This design was run with modified .lib files in place of the original ASAP7 PDK's. Gate delays, capacitances and power were changed (see the excerpt below), so these are not the results of the original ASAP7. The PDK's .lef, .gds and wire RC files are unchanged.

[src/rtl/vec_mem_seq.sv]
// -----------------------------------------------------------------------------
// vec_mem_seq
//   Sequencer that moves one vector (NUM_ELEM elements) between a vector
//   register file and a word-addressed DRAM. Each element k lives at address
//   BaseAddr + k*Stride (mod 2^WIDTH).
//
//   Load  : issues NUM_ELEM reads on consecutive cycles. The data for read k
//           returns one cycle later and is written into vector element k. A
//           single drain cycle after the last read writes the final element
//           and pulses Done.
//   Store : issues NUM_ELEM writes on consecutive cycles. DataOut is the
//           vector-file element selected by VIdx, passed straight through.
//           Done coincides with the last write.
//
// Ports
//   i_clk1       : sole clock, rising edge
//   i_reset      : synchronous active-high reset
//   i_start      : request pulse, honoured only when idle
//   i_store      : 1 = store (vector -> memory), 0 = load
//   i_base_addr  : first element address
//   i_stride     : address increment per element
//   i_vrd_data   : vector-file element selected by o_vidx (store path)
//   i_data_in    : DRAM read data, valid the cycle after o_rd
//   o_addr       : DRAM address (registered)
//   o_rd / o_wr  : DRAM read / write strobes (registered)
//   o_data_out   : DRAM write data, zero unless o_wr
//   o_vidx       : vector-file element index (registered)
//   o_vwr_en     : vector-file write enable (registered)
//   o_vwr_data   : vector-file write data, zero unless o_vwr_en
//   o_busy       : transfer in progress (registered)
//   o_done       : one-cycle completion pulse (registered)
// -----------------------------------------------------------------------------
module vec_mem_seq #(
    parameter int NUM_ELEM = 16,
    parameter int WIDTH    = 16,
    localparam int IDX_W   = (NUM_ELEM > 1) ? $clog2(NUM_ELEM) : 1
) (
    input  logic             i_clk1,
    input  logic             i_reset,
    input  logic             i_start,
    input  logic             i_store,
    input  logic [WIDTH-1:0] i_base_addr,
    input  logic [WIDTH-1:0] i_stride,
    input  logic [WIDTH-1:0] i_vrd_data,
    input  logic [WIDTH-1:0] i_data_in,
    output logic [WIDTH-1:0] o_addr,
    output logic             o_rd,
    output logic             o_wr,
    output logic [WIDTH-1:0] o_data_out,
    output logic [IDX_W-1:0] o_vidx,
    output logic             o_vwr_en,
    output logic [WIDTH-1:0] o_vwr_data,
    output logic             o_busy,
    output logic             o_done
);

    localparam logic [1:0] S_IDLE   = 2'd0;
    localparam logic [1:0] S_LOAD   = 2'd1;
    localparam logic [1:0] S_LDRAIN = 2'd2;
    localparam logic [1:0] S_STORE  = 2'd3;

    localparam logic [IDX_W-1:0] K_LAST = IDX_W'(NUM_ELEM - 1);
    localparam logic [IDX_W-1:0] K_ONE  = IDX_W'(1);

    logic [1:0]       r_state;
    logic [IDX_W-1:0] r_k;        // element currently being issued
    logic [WIDTH-1:0] r_stride;
    logic [WIDTH-1:0] r_addr;     // running address; modular add gives silent wrap
    logic             r_rd;
    logic             r_wr;
    logic [IDX_W-1:0] r_vidx;
    logic             r_vwr_en;
    logic             r_busy;
    logic             r_done;

    always_ff @(posedge i_clk1) begin
        if (i_reset) begin
            r_state  <= S_IDLE;
            r_k      <= '0;
            r_stride <= '0;
            r_addr   <= '0;
            r_rd     <= 1'b0;
            r_wr     <= 1'b0;
            r_vidx   <= '0;
            r_vwr_en <= 1'b0;
            r_busy   <= 1'b0;
            r_done   <= 1'b0;
        end else begin
            case (r_state)
                S_IDLE: begin
                    if (i_start) begin
                        r_stride <= i_stride;
                        r_addr   <= i_base_addr;
                        r_k      <= '0;
                        r_vidx   <= '0;
                        r_busy   <= 1'b1;
                        if (i_store) begin
                            r_state <= S_STORE;
                            r_wr    <= 1'b1;
                            // A one-element store finishes on its first write.
                            r_done  <= (NUM_ELEM == 1);
                        end else begin
                            r_state <= S_LOAD;
                            r_rd    <= 1'b1;
                        end
                    end
                end

                S_LOAD: begin
                    // Every cycle after the first read, the previous read's
                    // data is on i_data_in and lands in element r_k.
                    r_vwr_en <= 1'b1;
                    r_vidx   <= r_k;
                    if (r_k == K_LAST) begin
                        r_state <= S_LDRAIN;
                        r_rd    <= 1'b0;
                        r_done  <= 1'b1;
                    end else begin
                        r_k    <= r_k + K_ONE;
                        r_addr <= r_addr + r_stride;
                    end
                end

                S_LDRAIN: begin
                    r_state  <= S_IDLE;
                    r_vwr_en <= 1'b0;
                    r_done   <= 1'b0;
                    r_busy   <= 1'b0;
                end

                S_STORE: begin
                    if (r_k == K_LAST) begin
                        r_state <= S_IDLE;
                        r_wr    <= 1'b0;
                        r_done  <= 1'b0;
                        r_busy  <= 1'b0;
                    end else begin
                        r_k    <= r_k + K_ONE;
                        r_vidx <= r_k + K_ONE;
                        r_addr <= r_addr + r_stride;
                        // Done rides with the last element's write.
                        r_done <= ((r_k + K_ONE) == K_LAST);
                    end
                end

                default: begin
                    r_state  <= S_IDLE;
                    r_rd     <= 1'b0;
                    r_wr     <= 1'b0;
                    r_vwr_en <= 1'b0;
                    r_busy   <= 1'b0;
                    r_done   <= 1'b0;
                end
            endcase
        end
    end

    assign o_addr     = r_addr;
    assign o_rd       = r_rd;
    assign o_wr       = r_wr;
    assign o_vidx     = r_vidx;
    assign o_vwr_en   = r_vwr_en;
    assign o_busy     = r_busy;
    assign o_done     = r_done;

    // Data paths are combinational pass-throughs, forced to zero when unused.
    assign o_data_out = r_wr     ? i_vrd_data : '0;
    assign o_vwr_data = r_vwr_en ? i_data_in  : '0;

endmodule
[config.mk]
export PLATFORM = asap7
export DESIGN_NAME = vec_mem_seq
export DESIGN_NICKNAME = d
export VERILOG_FILES = /design/src/rtl/vec_mem_seq.sv
export SDC_FILE = /design/constraint.sdc
export NUM_CORES = 1
export LEC_CHECK = 0
export BC_NLDM_LIB_FILES = /design/modified/asap7sc7p5t_AO_RVT_FF_nldm_211120.lib /design/modified/asap7sc7p5t_INVBUF_RVT_FF_nldm_220122.lib /design/modified/asap7sc7p5t_OA_RVT_FF_nldm_211120.lib /design/modified/asap7sc7p5t_SIMPLE_RVT_FF_nldm_211120.lib /design/modified/asap7sc7p5t_SEQ_RVT_FF_nldm_220123.lib
export BUFFER_PORTS_ARGS = -buffer_cell BUFx4_ASAP7_75t_R
export CORE_UTILIZATION = 54
export CORNER = BC
export CTS_BUF_LIST = BUFx16f_ASAP7_75t_R
export DETAILED_ROUTE_END_ITERATION = 8
export GPL_TIMING_DRIVEN = 0
export PLACE_DENSITY = 0.83
export SYNTH_ARGS = -nofsm -noshare
export SYNTH_HDL_FRONTEND = slang
export SYNTH_SLANG_ARGS = --single-unit
[constraint.sdc]
# times in ps, capacitances in fF
create_clock -name i_clk1 -period 260 [get_ports i_clk1]
set_input_delay 52 -clock i_clk1 [delete_from_list [all_inputs] [get_ports i_clk1]]
set_output_delay 52 -clock i_clk1 [all_outputs]
set_load 3 [all_outputs]
[asap7_excerpts/config.mk]
# From asap7/config.mk (excerpt)
# A value set with ?= is a default, which the design's own settings replace.
export DONT_USE_CELLS          = *x1p*_ASAP7* *xp*_ASAP7*
export DONT_USE_CELLS          += SDF* ICG*
export MIN_ROUTING_LAYER       ?= M2
export MIN_CLK_ROUTING_LAYER   ?= M4
export MAX_ROUTING_LAYER       ?= M7
[asap7_excerpts/tech.lef]
# From asap7/lef/asap7_tech_1x_201209.lef (excerpt)
LAYER M2
  TYPE ROUTING ;
  DIRECTION HORIZONTAL ;
  WIDTH 0.018 ;
  PITCH 0.045 0.036 ;
END M2
LAYER M3
  TYPE ROUTING ;
  DIRECTION VERTICAL ;
  PITCH 0.036 ;
  WIDTH 0.018 ;
END M3
LAYER M4
  TYPE ROUTING ;
  DIRECTION HORIZONTAL ;
  PITCH 0.048 ;
  WIDTH 0.024 ;
END M4
LAYER M5
  TYPE ROUTING ;
  DIRECTION VERTICAL ;
  PITCH 0.048 ;
  WIDTH 0.024 ;
END M5
LAYER M6
  TYPE ROUTING ;
  DIRECTION HORIZONTAL ;
  PITCH 0.064 ;
  WIDTH 0.032 ;
END M6
LAYER M7
  TYPE ROUTING ;
  DIRECTION VERTICAL ;
  PITCH 0.064 ;
  WIDTH 0.032 ;
  TYPE ROUTING ;
  DIRECTION VERTICAL ;
END M7
# From asap7/lef/asap7sc7p5t_28_R_1x_220121a.lef (excerpt)
SITE asap7sc7p5t
  CLASS CORE ;
  SIZE 0.054 BY 0.270 ;
END asap7sc7p5t
[asap7_excerpts/setRC.tcl]
# From asap7/setRC.tcl (excerpt)
# Resistance in kohm and capacitance in fF, per um of wire. Final timing uses extracted values instead.
set_layer_rc -layer M2 -resistance 4.62311E-02 -capacitance 1.84542E-01
set_layer_rc -layer M3 -resistance 3.63251E-02 -capacitance 1.53955E-01
set_layer_rc -layer M4 -resistance 2.03083E-02 -capacitance 1.89434E-01
set_layer_rc -layer M5 -resistance 1.93005E-02 -capacitance 1.71593E-01
set_layer_rc -layer M6 -resistance 1.18619E-02 -capacitance 1.76146E-01
set_layer_rc -layer M7 -resistance 1.25311E-02 -capacitance 1.47030E-01
set_wire_rc -signal -resistance 3.23151E-02 -capacitance 1.73323E-01
set_wire_rc -clock -resistance 5.13971E-02 -capacitance 1.44549E-01
[asap7_excerpts/modified/cells.lib]
/* modified .lib (not the original values) */
/* Excerpt of the modified library that the flow read. It holds, for a selection of cell families,
   the type with the most instances after synthesis of the first run. It also covers part of the
   worst setup path after synthesis of the first run. Delay tables are given for some arcs of that
   path, cut to the rows and columns near its slews and loads. Where several tables fit an arc's
   edges, the slowest sets its delay; tables that set no delay on this path are left out. The other
   tables are samples, cut to their first index points. All files have the units and conditions of
   the first. Everything else is left out. */
/* /design/modified/asap7sc7p5t_AO_RVT_FF_nldm_211120.lib (modified) */
library (asap7sc7p5t_AO_RVT_FF_nldm_211120) {
  delay_model : table_lookup;
  capacitive_load_unit (1,ff);
  leakage_power_unit : "1pW";
  time_unit : "1ps";
  voltage_unit : "1V";
  input_threshold_pct_fall : 50;
  input_threshold_pct_rise : 50;
  nom_voltage : 0.77;
  output_threshold_pct_fall : 50;
  output_threshold_pct_rise : 50;
  slew_lower_threshold_pct_fall : 10;
  slew_lower_threshold_pct_rise : 10;
  slew_upper_threshold_pct_fall : 90;
  slew_upper_threshold_pct_rise : 90;
  lu_table_template (delay_template_7x7_x1) {
    variable_1 : input_net_transition;
    variable_2 : total_output_net_capacitance;
  }
  cell (AO21x1_ASAP7_75t_R) {
    area : 0.08748;
    leakage_power () {
      value : 36.0866;
    }
    pin (Y) {
      direction : output;
      function : "(A1 * A2) + (B)";
      max_capacitance : 46.08;
    }
    pin (A1) {
      direction : input;
      capacitance : 0.539407;
      rise_capacitance : 0.539407;
      fall_capacitance : 0.532089;
    }
    pin (A2) {
      direction : input;
      capacitance : 0.551731;
      rise_capacitance : 0.551731;
      fall_capacitance : 0.551581;
    }
    pin (B) {
      direction : input;
      capacitance : 0.551983;
      rise_capacitance : 0.545332;
      fall_capacitance : 0.551983;
    }
  }
  cell (AO32x1_ASAP7_75t_R) {
    area : 0.11664;
    pin (Y) {
      direction : output;
      function : "(A1 * A2 * A3) + (B1 * B2)";
      max_capacitance : 46.08;
      timing () {
        related_pin : "B1";
        timing_sense : positive_unate;
        timing_type : combinational;
        when : "(A1 * A2 * !A3 * B2)";
        cell_fall (delay_template_7x7_x1) {
          index_1 ("5, 10");
          index_2 ("0.72, 1.44");
          values ( \
            "25.3346, 28.3553", \
            "26.9524, 30.0056" \
          );
        }
      }
    }
    pin (A1) {
      direction : input;
      capacitance : 0.483662;
      rise_capacitance : 0.479399;
      fall_capacitance : 0.483662;
    }
    pin (A2) {
      direction : input;
      capacitance : 0.408671;
      rise_capacitance : 0.408671;
      fall_capacitance : 0.405758;
    }
    pin (A3) {
      direction : input;
      capacitance : 0.45018;
      rise_capacitance : 0.45018;
      fall_capacitance : 0.447034;
    }
    pin (B1) {
      direction : input;
      capacitance : 0.422741;
      rise_capacitance : 0.422088;
      fall_capacitance : 0.422741;
    }
    pin (B2) {
      direction : input;
      capacitance : 0.385487;
      rise_capacitance : 0.385487;
      fall_capacitance : 0.381021;
    }
  }
}
/* /design/modified/asap7sc7p5t_INVBUF_RVT_FF_nldm_220122.lib (modified) */
library (asap7sc7p5t_INVBUF_RVT_FF_nldm_211120) {
  lu_table_template (delay_template_7x7_x1) {
    variable_1 : input_net_transition;
    variable_2 : total_output_net_capacitance;
  }
  cell (BUFx2_ASAP7_75t_R) {
    area : 0.0729;
    leakage_power () {
      value : 38.2706;
    }
    pin (Y) {
      direction : output;
      function : "A";
      max_capacitance : 92.16;
    }
    pin (A) {
      direction : input;
      capacitance : 0.41547;
      rise_capacitance : 0.41547;
      fall_capacitance : 0.415228;
    }
  }
  cell (BUFx3_ASAP7_75t_R) {
    area : 0.08748;
    pin (Y) {
      direction : output;
      function : "A";
      max_capacitance : 92.16;
      timing () {
        related_pin : "A";
        timing_sense : positive_unate;
        timing_type : combinational;
        cell_fall (delay_template_7x7_x1) {
          index_1 ("5, 10");
          index_2 ("1.44, 2.88");
          values ( \
            "15.9496, 18.0593", \
            "18.0639, 20.175" \
          );
        }
      }
    }
    pin (A) {
      direction : input;
      capacitance : 0.499329;
      rise_capacitance : 0.499224;
      fall_capacitance : 0.499329;
    }
  }
  cell (INVx1_ASAP7_75t_R) {
    area : 0.04374;
    leakage_power () {
      value : 13.3726;
    }
    pin (Y) {
      direction : output;
      function : "!A";
      max_capacitance : 46.08;
      timing () {
        related_pin : "A";
        timing_sense : negative_unate;
        timing_type : combinational;
        cell_rise (delay_template_7x7_x1) {
          index_1 ("20, 40");
          index_2 ("1.44, 2.88, 5.76, 11.52");
          values ( \
            "11.3235, 15.7528, 23.2043, 37.9375", \
            "15.0785, 21.0119, 29.9964, 44.9631" \
          );
        }
      }
    }
    pin (A) {
      direction : input;
      capacitance : 0.50595;
      rise_capacitance : 0.505922;
      fall_capacitance : 0.50595;
    }
  }
}
/* /design/modified/asap7sc7p5t_OA_RVT_FF_nldm_211120.lib (modified) */
library (asap7sc7p5t_OA_RVT_FF_nldm_211120) {
  lu_table_template (delay_template_7x7_x1) {
    variable_1 : input_net_transition;
    variable_2 : total_output_net_capacitance;
  }
  power_lut_template (power_template_7x7_x1) {
    variable_1 : input_transition_time;
    variable_2 : total_output_net_capacitance;
  }
  cell (OA211x2_ASAP7_75t_R) {
    area : 0.11664;
    leakage_power () {
      value : 60.4285;
    }
    pin (Y) {
      direction : output;
      function : "(A1 * B * C) + (A2 * B * C)";
      max_capacitance : 92.16;
      timing () {
        related_pin : "A2";
        timing_sense : positive_unate;
        timing_type : combinational;
        cell_fall (delay_template_7x7_x1) {
          index_1 ("10, 20, 40");
          index_2 ("1.44, 2.88, 5.76");
          values ( \
            "22.3796, 25.0264, 29.3505", \
            "25.2859, 27.9329, 32.2097", \
            "30.6421, 33.2675, 37.5664" \
          );
        }
      }
      internal_power () {
        related_pin : "C";
        when : "(!A1 * A2 * B)";
        rise_power (power_template_7x7_x1) {
          index_1 ("5, 10");
          index_2 ("1.44, 2.88, 5.76");
          values ( \
            "0.234615, 0.240748, 0.250188", \
            "0.232439, 0.238365, 0.247886" \
          );
        }
      }
    }
    pin (A1) {
      direction : input;
      capacitance : 0.503284;
      rise_capacitance : 0.499074;
      fall_capacitance : 0.503284;
    }
    pin (A2) {
      direction : input;
      capacitance : 0.53049;
      rise_capacitance : 0.530162;
      fall_capacitance : 0.53049;
    }
    pin (B) {
      direction : input;
      capacitance : 0.406426;
      rise_capacitance : 0.406426;
      fall_capacitance : 0.400171;
    }
    pin (C) {
      direction : input;
      capacitance : 0.415953;
      rise_capacitance : 0.415953;
      fall_capacitance : 0.408402;
    }
  }
}
/* /design/modified/asap7sc7p5t_SIMPLE_RVT_FF_nldm_211120.lib (modified) */
library (asap7sc7p5t_SIMPLE_RVT_FF_nldm_250407) {
  lu_table_template (delay_template_7x7) {
    variable_1 : input_net_transition;
    variable_2 : total_output_net_capacitance;
  }
  power_lut_template (power_template_7x7) {
    variable_1 : input_transition_time;
    variable_2 : total_output_net_capacitance;
  }
  cell (AND2x2_ASAP7_75t_R) {
    area : 0.08748;
    cell_leakage_power : 37.4697;
    leakage_power () {
      value : 37.4697;
    }
    pin (Y) {
      direction : output;
      function : "(A * B)";
      max_capacitance : 92.16;
      internal_power () {
        related_pin : "B";
        rise_power (power_template_7x7) {
          index_1 ("5, 10");
          index_2 ("1.44, 2.88, 5.76");
          values ( \
            "0.525501, 0.54305, 0.55994", \
            "0.517555, 0.532894, 0.551494" \
          );
        }
      }
    }
    pin (A) {
      direction : input;
      capacitance : 0.520285;
      rise_capacitance : 0.520285;
      fall_capacitance : 0.509897;
    }
    pin (B) {
      direction : input;
      capacitance : 0.53085;
      rise_capacitance : 0.530048;
      fall_capacitance : 0.53085;
    }
  }
  cell (AND3x1_ASAP7_75t_R) {
    area : 0.08748;
    pin (Y) {
      direction : output;
      function : "(A * B * C)";
      max_capacitance : 46.08;
      timing () {
        related_pin : "A";
        timing_sense : positive_unate;
        timing_type : combinational;
        cell_fall (delay_template_7x7) {
          index_1 ("20, 40");
          index_2 ("0.72, 1.44");
          values ( \
            "12.4207, 14.1484", \
            "15.2579, 17.0537" \
          );
        }
      }
    }
    pin (A) {
      direction : input;
      capacitance : 0.601056;
      rise_capacitance : 0.600228;
      fall_capacitance : 0.601056;
    }
    pin (B) {
      direction : input;
      capacitance : 0.563451;
      rise_capacitance : 0.563451;
      fall_capacitance : 0.553174;
    }
    pin (C) {
      direction : input;
      capacitance : 0.593784;
      rise_capacitance : 0.593784;
      fall_capacitance : 0.5828;
    }
  }
  cell (FAx1_ASAP7_75t_R) {
    area : 0.20412;
    pin (CON) {
      direction : output;
      function : "(!A * !B) + (!A * !CI) + (!B * !CI)";
      max_capacitance : 46.08;
      timing () {
        related_pin : "A";
        timing_sense : negative_unate;
        timing_type : combinational;
        when : "(!B * CI)";
        cell_fall (delay_template_7x7) {
          index_1 ("10, 20, 40, 80");
          index_2 ("0.72, 1.44, 2.88");
          values ( \
            "14.7398, 18.2966, 25.3271", \
            "16.9731, 20.7111, 27.7481", \
            "20.2006, 24.4463, 32.1816", \
            "24.616, 29.7557, 38.8946" \
          );
        }
      }
    }
    pin (SN) {
      direction : output;
      function : "(A * B * !CI) + (A * !B * CI) + (!A * B * CI) + (!A * !B * !CI)";
      max_capacitance : 46.08;
    }
    pin (A) {
      direction : input;
      capacitance : 1.59376;
      rise_capacitance : 1.59376;
      fall_capacitance : 1.59229;
    }
    pin (B) {
      direction : input;
      capacitance : 1.74874;
      rise_capacitance : 1.74619;
      fall_capacitance : 1.74874;
    }
    pin (CI) {
      direction : input;
      capacitance : 1.28801;
      rise_capacitance : 1.28625;
      fall_capacitance : 1.28801;
    }
  }
  cell (MAJx2_ASAP7_75t_R) {
    area : 0.13122;
    cell_leakage_power : 70.163;
    leakage_power () {
      value : 70.163;
    }
    pin (Y) {
      direction : output;
      function : "(A * B) + (A * C) + (B * C)";
      max_capacitance : 92.16;
    }
    pin (A) {
      direction : input;
      capacitance : 0.514869;
      rise_capacitance : 0.514869;
      fall_capacitance : 0.514631;
    }
    pin (B) {
      direction : input;
      capacitance : 0.975546;
      rise_capacitance : 0.966927;
      fall_capacitance : 0.975546;
    }
    pin (C) {
      direction : input;
      capacitance : 0.840107;
      rise_capacitance : 0.838118;
      fall_capacitance : 0.840107;
    }
  }
  cell (NAND2x1_ASAP7_75t_R) {
    area : 0.08748;
    cell_leakage_power : 45.2741;
    leakage_power () {
      value : 45.2741;
    }
    pin (Y) {
      direction : output;
      function : "(!A) + (!B)";
      max_capacitance : 46.08;
      timing () {
        related_pin : "A";
        timing_sense : negative_unate;
        timing_type : combinational;
        cell_rise (delay_template_7x7) {
          index_1 ("5, 10");
          index_2 ("0.72, 1.44, 2.88");
          values ( \
            "8.14269, 10.2451, 14.3318", \
            "9.86368, 11.9786, 16.0931" \
          );
        }
      }
    }
    pin (A) {
      direction : input;
      capacitance : 0.927923;
      rise_capacitance : 0.927923;
      fall_capacitance : 0.898967;
    }
    pin (B) {
      direction : input;
      capacitance : 0.929273;
      rise_capacitance : 0.927888;
      fall_capacitance : 0.929273;
    }
  }
  cell (NOR2x1_ASAP7_75t_R) {
    area : 0.08748;
    cell_leakage_power : 23.8539;
    leakage_power () {
      value : 23.8539;
    }
    pin (Y) {
      direction : output;
      function : "(!A * !B)";
      max_capacitance : 46.08;
      timing () {
        related_pin : "A";
        timing_sense : negative_unate;
        timing_type : combinational;
        cell_rise (delay_template_7x7) {
          index_1 ("5, 10, 20");
          index_2 ("0.72, 1.44, 2.88");
          values ( \
            "5.07968, 6.49394, 9.26006", \
            "5.9921, 7.4515, 10.2315", \
            "7.16759, 8.9076, 11.9966" \
          );
        }
      }
    }
    pin (A) {
      direction : input;
      capacitance : 1.07855;
      rise_capacitance : 1.04222;
      fall_capacitance : 1.07855;
    }
    pin (B) {
      direction : input;
      capacitance : 1.09315;
      rise_capacitance : 1.09315;
      fall_capacitance : 1.09121;
    }
  }
  cell (OR2x2_ASAP7_75t_R) {
    area : 0.08748;
    cell_leakage_power : 54.4675;
    leakage_power () {
      value : 54.4675;
    }
    pin (Y) {
      direction : output;
      function : "(A) + (B)";
      max_capacitance : 92.16;
    }
    pin (A) {
      direction : input;
      capacitance : 0.430589;
      rise_capacitance : 0.421133;
      fall_capacitance : 0.430589;
    }
    pin (B) {
      direction : input;
      capacitance : 0.429032;
      rise_capacitance : 0.429032;
      fall_capacitance : 0.428603;
    }
  }
  cell (OR3x1_ASAP7_75t_R) {
    area : 0.08748;
    pin (Y) {
      direction : output;
      function : "(A) + (B) + (C)";
      max_capacitance : 46.08;
      timing () {
        related_pin : "C";
        timing_sense : positive_unate;
        timing_type : combinational;
        cell_fall (delay_template_7x7) {
          index_1 ("5, 10, 20");
          index_2 ("0.72, 1.44");
          values ( \
            "18.1683, 20.53", \
            "18.9819, 21.3427", \
            "20.5484, 22.8983" \
          );
        }
      }
    }
    pin (A) {
      direction : input;
      capacitance : 0.490271;
      rise_capacitance : 0.490271;
      fall_capacitance : 0.48935;
    }
    pin (B) {
      direction : input;
      capacitance : 0.45989;
      rise_capacitance : 0.451095;
      fall_capacitance : 0.45989;
    }
    pin (C) {
      direction : input;
      capacitance : 0.484701;
      rise_capacitance : 0.474872;
      fall_capacitance : 0.484701;
    }
  }
  cell (XNOR2x2_ASAP7_75t_R) {
    area : 0.16038;
    cell_leakage_power : 57.1151;
    leakage_power () {
      value : 57.1151;
    }
    pin (Y) {
      direction : output;
      function : "(A * B) + (!A * !B)";
      max_capacitance : 92.16;
      timing () {
        related_pin : "A";
        timing_sense : non_unate;
        timing_type : combinational;
        cell_rise (delay_template_7x7) {
          index_1 ("5, 10");
          index_2 ("1.44, 2.88, 5.76");
          values ( \
            "17.4177, 19.3223, 22.7417", \
            "18.3882, 20.2973, 23.7134" \
          );
        }
      }
    }
    pin (A) {
      direction : input;
      capacitance : 0.919904;
      rise_capacitance : 0.914455;
      fall_capacitance : 0.919904;
    }
    pin (B) {
      direction : input;
      capacitance : 0.862189;
      rise_capacitance : 0.862189;
      fall_capacitance : 0.780484;
    }
  }
}
/* /design/modified/asap7sc7p5t_SEQ_RVT_FF_nldm_220123.lib (modified) */
library (asap7sc7p5t_SEQ_RVT_FF_nldm_220123) {
  lu_table_template (delay_template_7x7) {
    variable_1 : input_net_transition;
    variable_2 : total_output_net_capacitance;
  }
  power_lut_template (passive_power_template_7x1) {
    variable_1 : input_transition_time;
  }
  cell (DFFHQNx1_ASAP7_75t_R) {
    area : 0.2916;
    leakage_power () {
      value : 106.996;
    }
    pin (QN) {
      direction : output;
      function : "IQN";
      max_capacitance : 46.08;
      timing () {
        related_pin : "CLK";
        timing_sense : non_unate;
        timing_type : rising_edge;
        cell_fall (delay_template_7x7) {
          index_1 ("5, 10");
          index_2 ("1.44, 2.88, 5.76");
          values ( \
            "44.7362, 51.9569, 63.0319", \
            "46.6464, 53.8687, 64.9425" \
          );
        }
      }
    }
    pin (CLK) {
      direction : input;
      capacitance : 0.448929;
      rise_capacitance : 0.445006;
      fall_capacitance : 0.448929;
      internal_power () {
        when : "(!D * !QN)";
        fall_power (passive_power_template_7x1) {
          index_1 ("5, 10, 20");
          values ( \
            "1.1241, 1.11503, 1.10696" \
          );
        }
      }
    }
    pin (D) {
      direction : input;
      capacitance : 0.534361;
      rise_capacitance : 0.534361;
      fall_capacitance : 0.53256;
    }
    ff (IQN,IQNN) {
      clocked_on : "CLK";
      next_state : "!D";
    }
  }
}
The following results are with the modified .lib, not the original.
Cells and area after synthesis of the first run, for the excerpt's cell types:

Cells by type
* AND2x2: count 48, area 4.199 um^2
* DFFHQNx1: count 47, area 13.705 um^2
* INVx1: count 38, area 1.662 um^2
* OA211x2: count 33, area 3.849 um^2
* NAND2x1: count 28, area 2.449 um^2
* AO21x1: count 22, area 1.925 um^2
* BUFx2: count 19, area 1.385 um^2
* OR2x2: count 17, area 1.487 um^2
* XNOR2x2: count 13, area 2.085 um^2
* AND3x1: count 12, area 1.050 um^2
* NOR2x1: count 10, area 0.875 um^2
* OR3x1: count 10, area 0.875 um^2
* MAJx2: count 8, area 1.050 um^2
* AO32x1: count 4, area 0.467 um^2
* BUFx3: count 3, area 0.262 um^2
* FAx1: count 1, area 0.204 um^2
* other types (30): count 110, area 15.528 um^2
* total: count 423, area 53.057 um^2

Slew, load and delay along the worst setup path after synthesis of the first run:

Ideal clock, no wire load.

* kind: flip-flop to flip-flop
* clock arrival at the launching flip-flop: 0.0 ps

Arc by arc
* DFFHQNx1: pins CLK -> QN, edges rise -> fall, input slew 0.0 ps, load capacitance 2.23 fF, cell delay 46.8 ps, output arrival 46.8 ps
* INVx1: pins A -> Y, edges fall -> rise, input slew 26.8 ps, load capacitance 4.59 fF, cell delay 22.3 ps, output arrival 69.1 ps
* FAx1: pins A -> CON, edges rise -> fall, input slew 31.6 ps, load capacitance 1.75 fF, cell delay 24.5 ps, output arrival 93.6 ps
* MAJx2: pins C -> Y, edges fall -> fall, input slew 34.8 ps, load capacitance 1.37 fF, cell delay 31.0 ps, output arrival 124.6 ps
* OA211x2: pins A2 -> Y, edges fall -> fall, input slew 10.4 ps, load capacitance 1.98 fF, cell delay 23.5 ps, output arrival 148.1 ps
* OR4x1: pins D -> Y, edges fall -> fall, input slew 12.0 ps, load capacitance 3.48 fF, cell delay 32.9 ps, output arrival 181.0 ps
* AND3x1: pins A -> Y, edges fall -> fall, input slew 21.9 ps, load capacitance 0.48 fF, cell delay 12.1 ps, output arrival 193.2 ps
* OR3x1: pins C -> Y, edges fall -> fall, input slew 4.7 ps, load capacitance 0.42 fF, cell delay 17.1 ps, output arrival 210.3 ps
* AO32x1: pins B1 -> Y, edges fall -> fall, input slew 6.5 ps, load capacitance 0.50 fF, cell delay 24.9 ps, output arrival 235.2 ps
* BUFx3: pins A -> Y, edges fall -> fall, input slew 9.6 ps, load capacitance 0.53 fF, cell delay 16.6 ps, output arrival 251.8 ps

* data arrival time: 251.8 ps
* required time: 251.7 ps
* slack: -0.1 ps

The following results are with the modified .lib, not the original.
==> results of run 1 <==
[cells by family (layout without fill, tap and decap cells)]
kind of cell,Yosys count,after routing,share of synthesized area [%]
adders and majority gates,9,9,2.36
buffers and inverters,77,213,10.6
and+or+nand+nor,144,144,25.1
xor gates and xnor gates,26,26,7.94
AOI/OAI and AO/OA,120,120,28.2
DFF,47,47,25.8
[worst paths after layout]
path | endpoint | slack (ps) | start
worst max-delay path | o_addr[12] | 15 | o_addr[0]
worst max register to register | o_addr[12] | 15 | o_addr[0]
worst min register to register | o_vidx[3] | 50 | o_vidx[3]
worst min-delay path | r_stride[0] | 37 | i_stride[0]
[layout make-up]
type / count / area [sq um]
flip-flops and latches: 47 / 13.7
well taps: 72 / 2.10
multi-input cells: 299 / 33.8
fillers: 496 / 25.9
repair buffers: 129 / 13.1
clock buffers: 5 / 1.60
plain buffers: 37 / 3.79
inverters: 39 / 1.74
clock inverters: 3 / 0.335
[sequential cells by signal, indices dropped and copies added (netlist names)]
name      flops
o_addr       16
o_done        1
r_state       2
o_wr          1
o_vidx        4
r_stride     16
o_vwr_en      1
o_rd          1
o_busy        1
r_k           4
[per-layer routing]
metal / GRT usage, % / share of wire (%) / vias up / wire (um)
M2: 25.4 / 39 / 2326 / 492
M7: 0 / 0 / - / 0
M6: 0 / 0 / 0 / 0
M1: - / - / 1711 / -
M3: 21.7 / 46 / 299 / 578
M4: 3.30 / 12 / 37 / 147
M5: 2.25 / 2.9 / 0 / 36
[repair_timing]
action                                  CTS  global route
setup buffers                             4             2
pin swaps                                 1             7
endpoints found under the setup margin    1             1
hold buffers                              0             0
resized for setup                         0             1
[power by group through the flow]
stage	clock network, mW	registers (mW)	logic (mW)
6_report	0.301	0.495	0.473
5_1_grt	0.309	0.496	0.489
4_1_cts	0.301	0.495	0.473
3_5_place_dp	0	0.508	0.466
3_3_place_gp	0	0.507	0.462
2_1_floorplan	0	0.505	0.357
[placed cells by master (no fill, tap or decap), types with 10 or more instances in the layout]
master and count:
AND2x2 48, BUFx4 124, INVx1 37, OA211x2 33, XNOR2x2 13, NAND2x1 28, XOR2x2 10, BUFx6f 10
DFFHQNx1 47, NOR2x1 10, OR2x2 17, AND3x1 12, AO21x1 22, OA21x2 20, BUFx2 19, OR3x1 10
[critical path, cell delays in order (launching register included)]
cell      delay, ps
DFFHQNx1         51
NOR2x1           11
FAx1             22
MAJx2            33
OA211x2          24
OR4x2            33
AO21x1           27
AOI21x1          14
OA31x2           19
[cell usage after synthesis (3+ instances only)]
| library cell | n | share of area (%) |
|---|---|---|
| BUFx4f | 4 | 0.88 |
| NOR3x1 | 3 | 0.91 |
| AO32x1 | 4 | 0.88 |
| OAI22x1 | 6 | 1.6 |
| BUFx3 | 3 | 0.49 |
| AND2x2 | 48 | 7.9 |
| MAJx2 | 8 | 2.0 |
| NOR2x1 | 10 | 1.6 |
| XOR2x1 | 3 | 0.99 |
| AOI21x1 | 7 | 1.5 |
| XNOR2x2 | 13 | 3.9 |
| AOI211x1 | 8 | 2.6 |
| OR2x2 | 17 | 2.8 |
| OA31x2 | 7 | 2.9 |
| OR4x1 | 5 | 0.96 |
| DFFHQNx1 | 47 | 26 |
| AO21x1 | 22 | 3.6 |
| OA21x2 | 20 | 3.8 |
| XOR2x2 | 10 | 3.0 |
| OR3x1 | 10 | 1.6 |
| BUFx6f | 10 | 2.7 |
| BUFx2 | 19 | 2.6 |
| AND4x1 | 3 | 0.58 |
| OA211x2 | 33 | 7.3 |
| AND3x1 | 12 | 2.0 |
| INVx1 | 38 | 3.1 |
| NAND2x1 | 28 | 4.6 |
[per-stage QoR]
step           std cells  util (%)
2_1_floorplan        423         -
3_3_place_gp         618      70.5
3_5_place_dp         618      70.5
4_1_cts              630      72.9
5_1_grt              631      73.0
6_report             631      73.0
==> metrics.cfg, run 1 <==
[outcome]
status=finished, final reports clean

[detailed_routing]
drc=0
wl_um=1250
drt_iter0_drc=174
vias_per_cell=6.93
first_pass_iters=4
drt.antenna.violating_nets=0
vias=4373
wl_per_cell_um=1.99

[logic_synthesis]
synth_cell_types=46
ys_async_sr_fraction_pct=0
synth_seq_cells=47
yosysSeqAreaShare_pct=25.8
synth_fp_nets=492
avgSynthCellArea_sq_um=0.125
yosys_warnings=1
synthFlopType=DFFHQNx1
synth_area_sq_um=53.1
syn_inst=423

[pwr]
p_seq_share_pct=39.0
vdd_drop_max_v=0.00735
cellPowerDensity_mw_per_mm2=18100
combPwrFrac_pct=37.3
leakage_nw=24.8
power_frac_clock_pct=23.7
p_switching_mw=0.310
swShare_pct=24.4
p_int_mw=0.959
total_power_mw=1.27

[floorplanning]
die_h_um=11.9
pin_count=125
core-area_sq_um=96.1
initial_utilization_pct=55.2
dieWidth_um=11.9
die_area_sq_um=142
fp-row-count=36

[critical_path]
worstSetupPathType=flip-flop to flip-flop
start_kind=flip-flop
reg2reg_depth=8
crit_path_end_kind=flip-flop
critical_path_required_ps=291
crit_fanout=5
worstPathArrival_ps=276

[cts]
cts_sinks=47
cts_tree=done
cts_buffers=5
clk_latency_ps=41
clkTransAtPathRegs_ps=13
cts-root-buf=BUFx16f
clockBufferDepth=2
h-tree-depth=2

[timing]
hold_violations=0
slew_headroom_pct=81.2
fin_crit_ps=245
setup_viol=0
clock_skew_ps=2.45
maxSlewViolCount=0
setup_slack_ps=15.1
max_freq_ghz=4.08
finalHoldWorstSlack_ps=36.9
worstMarginPinSlew_ps=60.0
rsz0062_at_grt=false
tns_ps=0
min_period_over_period_pct=94.2

[job]
maxCapViolations=0

[global_route]
grt_pass1_vias=4058
grt_max_degree=17
gr-total-overflow=0
track_usage_pct=10.8
grt_pass1_wl_um=1960

[finish]
final_layout_size_suffix_gt1_share_pct=61.5
final_cell_area_sq_um=70.1
area_delta_synth_final_pct=32.2
antenna_cells=0
nets=627

[place]
place_ws_ps=-2.65
dpl_cell_area_sq_um=67.7
portBuffers=123
routabilityCongestion=0.541
dpl.hpwl_um=976

[worst_hold_path]
hold_path_depth=2
min_path_type=input port to flip-flop

No activity file was read; power rests on OpenSTA's default activity.
==> inputs of run 2 (changes only) <==
--- a/config.mk
+++ b/config.mk
@@ -7,12 +7,12 @@
 export LEC_CHECK = 0
 export BC_NLDM_LIB_FILES = /design/modified/asap7sc7p5t_AO_RVT_FF_nldm_211120.lib /design/modified/asap7sc7p5t_INVBUF_RVT_FF_nldm_220122.lib /design/modified/asap7sc7p5t_OA_RVT_FF_nldm_211120.lib /design/modified/asap7sc7p5t_SIMPLE_RVT_FF_nldm_211120.lib /design/modified/asap7sc7p5t_SEQ_RVT_FF_nldm_220123.lib
 export BUFFER_PORTS_ARGS = -buffer_cell BUFx4_ASAP7_75t_R
-export CORE_UTILIZATION = 54
+export CORE_UTILIZATION = 58
 export CORNER = BC
 export CTS_BUF_LIST = BUFx16f_ASAP7_75t_R
 export DETAILED_ROUTE_END_ITERATION = 8
 export GPL_TIMING_DRIVEN = 0
-export PLACE_DENSITY = 0.83
+export PLACE_DENSITY = 0.88
 export SYNTH_ARGS = -nofsm -noshare
 export SYNTH_HDL_FRONTEND = slang
 export SYNTH_SLANG_ARGS = --single-unit
==> constraint.sdc (replaced) <==
# times in ps, capacitances in fF
create_clock -name i_clk1 -period 300 [get_ports i_clk1]
set_input_delay 60 -clock i_clk1 [delete_from_list [all_inputs] [get_ports i_clk1]]
set_output_delay 60 -clock i_clk1 [all_outputs]
set_load 3 [all_outputs]
The following results are with the modified .lib, not the original.
==> metrics.cfg, run 2 (synthesis results as in run 1) <==
[floorplanning]
pin_count=125
die_area_sq_um=134
initial_utilization_pct=59.1
die_h_um=11.6
core-area_sq_um=89.8
dieWidth_um=11.6
fp-row-count=35

[place]
dpl.hpwl_um=986
portBuffers=123
routabilityCongestion=0.563

[global_route]
grt_max_degree=15
gr-total-overflow=0
track_usage_pct=11.4
grt_pass1_vias=4094
grt_pass1_wl_um=2000

[pwr]
leakage_nw=24.7
cellPowerDensity_mw_per_mm2=16400
total_power_mw=1.15
vdd_drop_max_v=0.00707

[job]
maxCapViolations=0

[detailed_routing]
vias=4343
first_pass_iters=6
wl_m4_um=152
drt-m2-wl_um=482
route.m3.wl_um=601
drt.antenna.violating_nets=0
wl_um=1270
drt_iter0_drc=78
vias_per_cell=6.96
drc=0
wl_per_cell_um=2.04

[critical_path]
worstPathArrival_ps=303
critical_path_required_ps=337
crit_path_end_kind=flip-flop
worstSetupPathType=flip-flop to flip-flop
crit_fanout=5
r2r_slack_ps=34
start_kind=flip-flop

[finish]
nets=622
nFillCells=459
final_layout_size_suffix_gt1_share_pct=60.6
antenna_cells=0
final_common_cell=BUFx4
area_delta_synth_final_pct=31.8
layout_common_cells=124 x BUFx4, 48 x AND2x2, 47 x DFFHQNx1, 39 x INVx1, 33 x OA211x2

[cts]
cts-root-buf=BUFx16f
clkTransAtPathRegs_ps=13
cts_sinks=47
holdBufCountCts=0
clk_latency_ps=41
clockBufferDepth=2
cts_buffers=5
cts_tree=done
cts_setup_buffers=0
h-tree-depth=2
ctsResizeCount=0

[timing]
max_freq_ghz=3.76
maxSlewViolCount=0
slew_headroom_pct=80.9
rsz0062_at_grt=false
fin_crit_ps=266
hold_violations=0
clock_skew_ps=2.78
tns_ps=0
worstMarginPinSlew_ps=61.1
min_period_over_period_pct=88.6
setup_viol=0

[worst_hold_path]
min_path_type=input port to flip-flop

[outcome]
status=finished, final reports clean

-- run 2: cell count changes in the layout (fill, tap and decap cells not counted) --
cell and change:
INVx2 -1, BUFx16f +2, INVx1 +2, OR4x2 -1
INVx6 -2, INVx5 -1, BUFx3 -5, OR4x1 +1
-- run 2: worst paths after layout --
check                             startpoint      endpoint  cells past startpoint
worst max-delay path               o_addr[1]    o_addr[10]                      9
worst min-delay path            i_stride[11]  r_stride[11]                      2
worst max register to register     o_addr[1]    o_addr[10]                      9
worst min register to register     o_vidx[3]     o_vidx[3]                      2
-- run 2: per-stage QoR --
step,utilization (%),hold slack (ps),setup slack [ps],area (sq um),cells
2_1_floorplan,-,48.8,39.9,53.1,423
3_3_place_gp,75.3,49.7,37.5,67.7,616
3_5_place_dp,75.3,49.7,37.6,67.7,616
4_1_cts,77.9,45.5,37.0,69.9,624
5_1_grt,77.9,44.8,29.5,69.9,624
6_report,77.9,45.5,34.3,69.9,624
-- run 2: power by group --
| part | switching [mW] | internal, mW | total [mW] |
|---|---|---|---|
| combinational | 0.160 | 0.247 | 0.407 |
| sequential | 0.0160 | 0.414 | 0.430 |
| clock | 0.0859 | 0.224 | 0.310 |
-- run 2: layout make-up --
| class | instances | area, sq um | area share [%] |
|---|---|---|---|
| buffer | 38 | 3.88 | 5.55 |
| inverter | 39 | 1.72 | 2.46 |
| clock buffer | 7 | 2.25 | 3.21 |
| multi-input combinational | 299 | 33.8 | 48.3 |
| sequential | 47 | 13.7 | 19.6 |
| timing repair buffer | 123 | 12.6 | 17.9 |
| clock inverter | 1 | 0.0437 | 0.0625 |
| tap | 70 | 2.04 | 2.92 |
-- run 2: layer usage --
layer,global-route usage [%],part of all wire [%]
M4,3.78,12
M6,0,0
M5,2.34,2.8
M7,0,0
M2,25.7,38
M3,23.4,47
-- run 2: worst max-delay path, cell delays in order, from the launching register on --
cell and delay [ps]:
DFFHQNx1 54, INVx1 17, FAx1 24, MAJx2 32, OA211x2 25, OR4x1 35, AND3x1 13, OR3x1 18
AO32x1 27, BUFx3 18
==> inputs of run 3 (changes only) <==
--- a/config.mk
+++ b/config.mk
@@ -7,6 +7,7 @@
 export LEC_CHECK = 0
 export BC_NLDM_LIB_FILES = /design/modified/asap7sc7p5t_AO_RVT_FF_nldm_211120.lib /design/modified/asap7sc7p5t_INVBUF_RVT_FF_nldm_220122.lib /design/modified/asap7sc7p5t_OA_RVT_FF_nldm_211120.lib /design/modified/asap7sc7p5t_SIMPLE_RVT_FF_nldm_211120.lib /design/modified/asap7sc7p5t_SEQ_RVT_FF_nldm_220123.lib
 export BUFFER_PORTS_ARGS = -buffer_cell BUFx4_ASAP7_75t_R
+export CORE_ASPECT_RATIO = 1.2
 export CORE_UTILIZATION = 58
 export CORNER = BC
 export CTS_BUF_LIST = BUFx16f_ASAP7_75t_R
The following results are with the modified .lib, not the original.
==> metrics.cfg, run 3 (synthesis results as in run 1) <==
[critical_path]
worstSetupPathType=flip-flop to flip-flop
crit_fanout=5
reg2reg_to=o_addr[10]
r2r_start=o_addr[1]
critical_path_required_ps=336
worstPathArrival_ps=302
reg2reg_depth=9
crit_path_end_kind=flip-flop
start_kind=flip-flop
r2r_slack_ps=34

[worst_hold_path]
hold_path_depth=2
min_path_type=input port to flip-flop
min_from=i_stride[7]
whs_endpoint=r_stride[7]

[place]
dpl.hpwl_um=955
place_ws_ps=35.3
dpl_cell_area_sq_um=67.8
routabilityCongestion=0.544
portBuffers=123

[floorplanning]
core-area_sq_um=89.2
fp-row-count=38
dieWidth_um=10.7
initial_utilization_pct=59.5
die_area_sq_um=134
die_h_um=12.5
pin_count=125

[timing]
worstMarginPinSlew_ps=60.0
min_period_over_period_pct=88.6
slew_headroom_pct=81.3
setup_slack_ps=34.2
tns_ps=0
max_freq_ghz=3.76
rsz0062_at_grt=false
setup_viol=0
fin_crit_ps=266
clock_skew_ps=2.42
hold_violations=0
maxSlewViolCount=0

[detailed_routing]
vias_per_cell=6.72
first_pass_iters=4
drt_iter0_drc=93
drc=0
drt.antenna.violating_nets=0
vias=4233
wl_per_cell_um=1.90
wl_um=1200

[global_route]
gr-total-overflow=0
busiest_layer=M3
track_usage_pct=11.1
grt_pass1_vias=3997
m2_usage_pct=22.9
grt_pass1_wl_um=1870
grtUsagem4_pct=3.43
grt_max_degree=16
m3_usage_pct=23.4

[finish]
antenna_cells=0
layout_common_cells=124 x BUFx4, 48 x AND2x2, 47 x DFFHQNx1, 38 x INVx1, 33 x OA211x2
final_layout_size_suffix_gt1_share_pct=60.8
final_cell_area_sq_um=69.9
ff_latch_area_sq_um=13.7
final_common_cell=BUFx4
nFillCells=438
multiInputGateArea_sq_um=33.8
area_delta_synth_final_pct=31.8
nets=622

[pwr]
power_frac_clock_pct=25.4
combPwrFrac_pct=36.2
p_int_mw=0.857
p_switching_mw=0.260
swShare_pct=23.3
vdd_drop_max_v=0.00766
p_seq_share_pct=38.5
leakage_nw=24.6
cellPowerDensity_mw_per_mm2=16000

[cts]
clk_latency_ps=41
cts_sinks=47
holdBufCountCts=0
h-tree-depth=2
cts_setup_buffers=0
clkTransAtPathRegs_ps=12
cts_tree=done
cts-root-buf=BUFx16f
clockBufferDepth=2
cts_buffers=5
ctsResizeCount=0

[job]
maxCapViolations=0

[outcome]
status=finished, final reports clean

-- run 3: cell types whose count changed in the layout (fill, tap and decap cells not counted), sizes merged --
cell | before | now
BUF | 168 | 167
INV | 40 | 41
-- run 3: worst max-delay path: stages, from the launching register on --
cell and delay, ps:
DFFHQNx1 54, INVx1 16, FAx1 23, MAJx2 32, OA211x2 25, OR4x1 36, AND3x1 13, OR3x1 17
AO32x1 26, BUFx3 18
-- run 3: how the worst max path moves through the flow --
stage                 end       from  cells past startpoint
6_report       o_addr[10]  o_addr[1]                      9
5_1_grt        o_addr[10]  o_addr[1]                      9
4_1_cts        o_addr[10]  o_addr[1]                      9
3_5_place_dp   o_addr[10]  o_addr[1]                      9
3_3_place_gp   o_addr[10]  o_addr[1]                      9
2_1_floorplan  o_addr[10]  o_addr[1]                      9
-- run 3: per-layer routing --
layer / wire [um] / part of all wire, % / vias to the layer above
M5: 61 / 5.1 / 0
M6: 0 / 0 / 0
M4: 133 / 11 / 63
M3: 577 / 48 / 282
M7: 0 / 0 / -
M2: 426 / 36 / 2186
M1: - / - / 1702
-- run 3: power by group through the flow --
stage | clock network, mW | logic (mW) | registers [mW]
after floorplan | 0 | 0.309 | 0.438
after global placement | 0 | 0.399 | 0.440
after detailed placement | 0 | 0.402 | 0.440
after CTS | 0.284 | 0.404 | 0.430
after global routing | 0.290 | 0.418 | 0.431
final | 0.283 | 0.404 | 0.430
-- run 3: final cells by class --
class	count	area share, %
plain buffers	38	5.55
clock buffers	6	2.75
clock inverters	2	0.271
inverters	39	2.46
multi-input cells	299	48.3
flip-flops and latches	47	19.6
well taps	76	3.17
repair buffers	123	17.9
-- run 3: through the flow --
step	hold slack [ps]	total power [mW]	std cells	util [%]
final	45.3	1.12	630	78.4
after global routing	44.0	1.14	630	78.4
after CTS	44.3	1.12	630	78.4
after detailed placement	49.8	0.842	622	76.0
after global placement	49.6	0.839	622	76.0
after floorplan	48.8	0.747	423	-
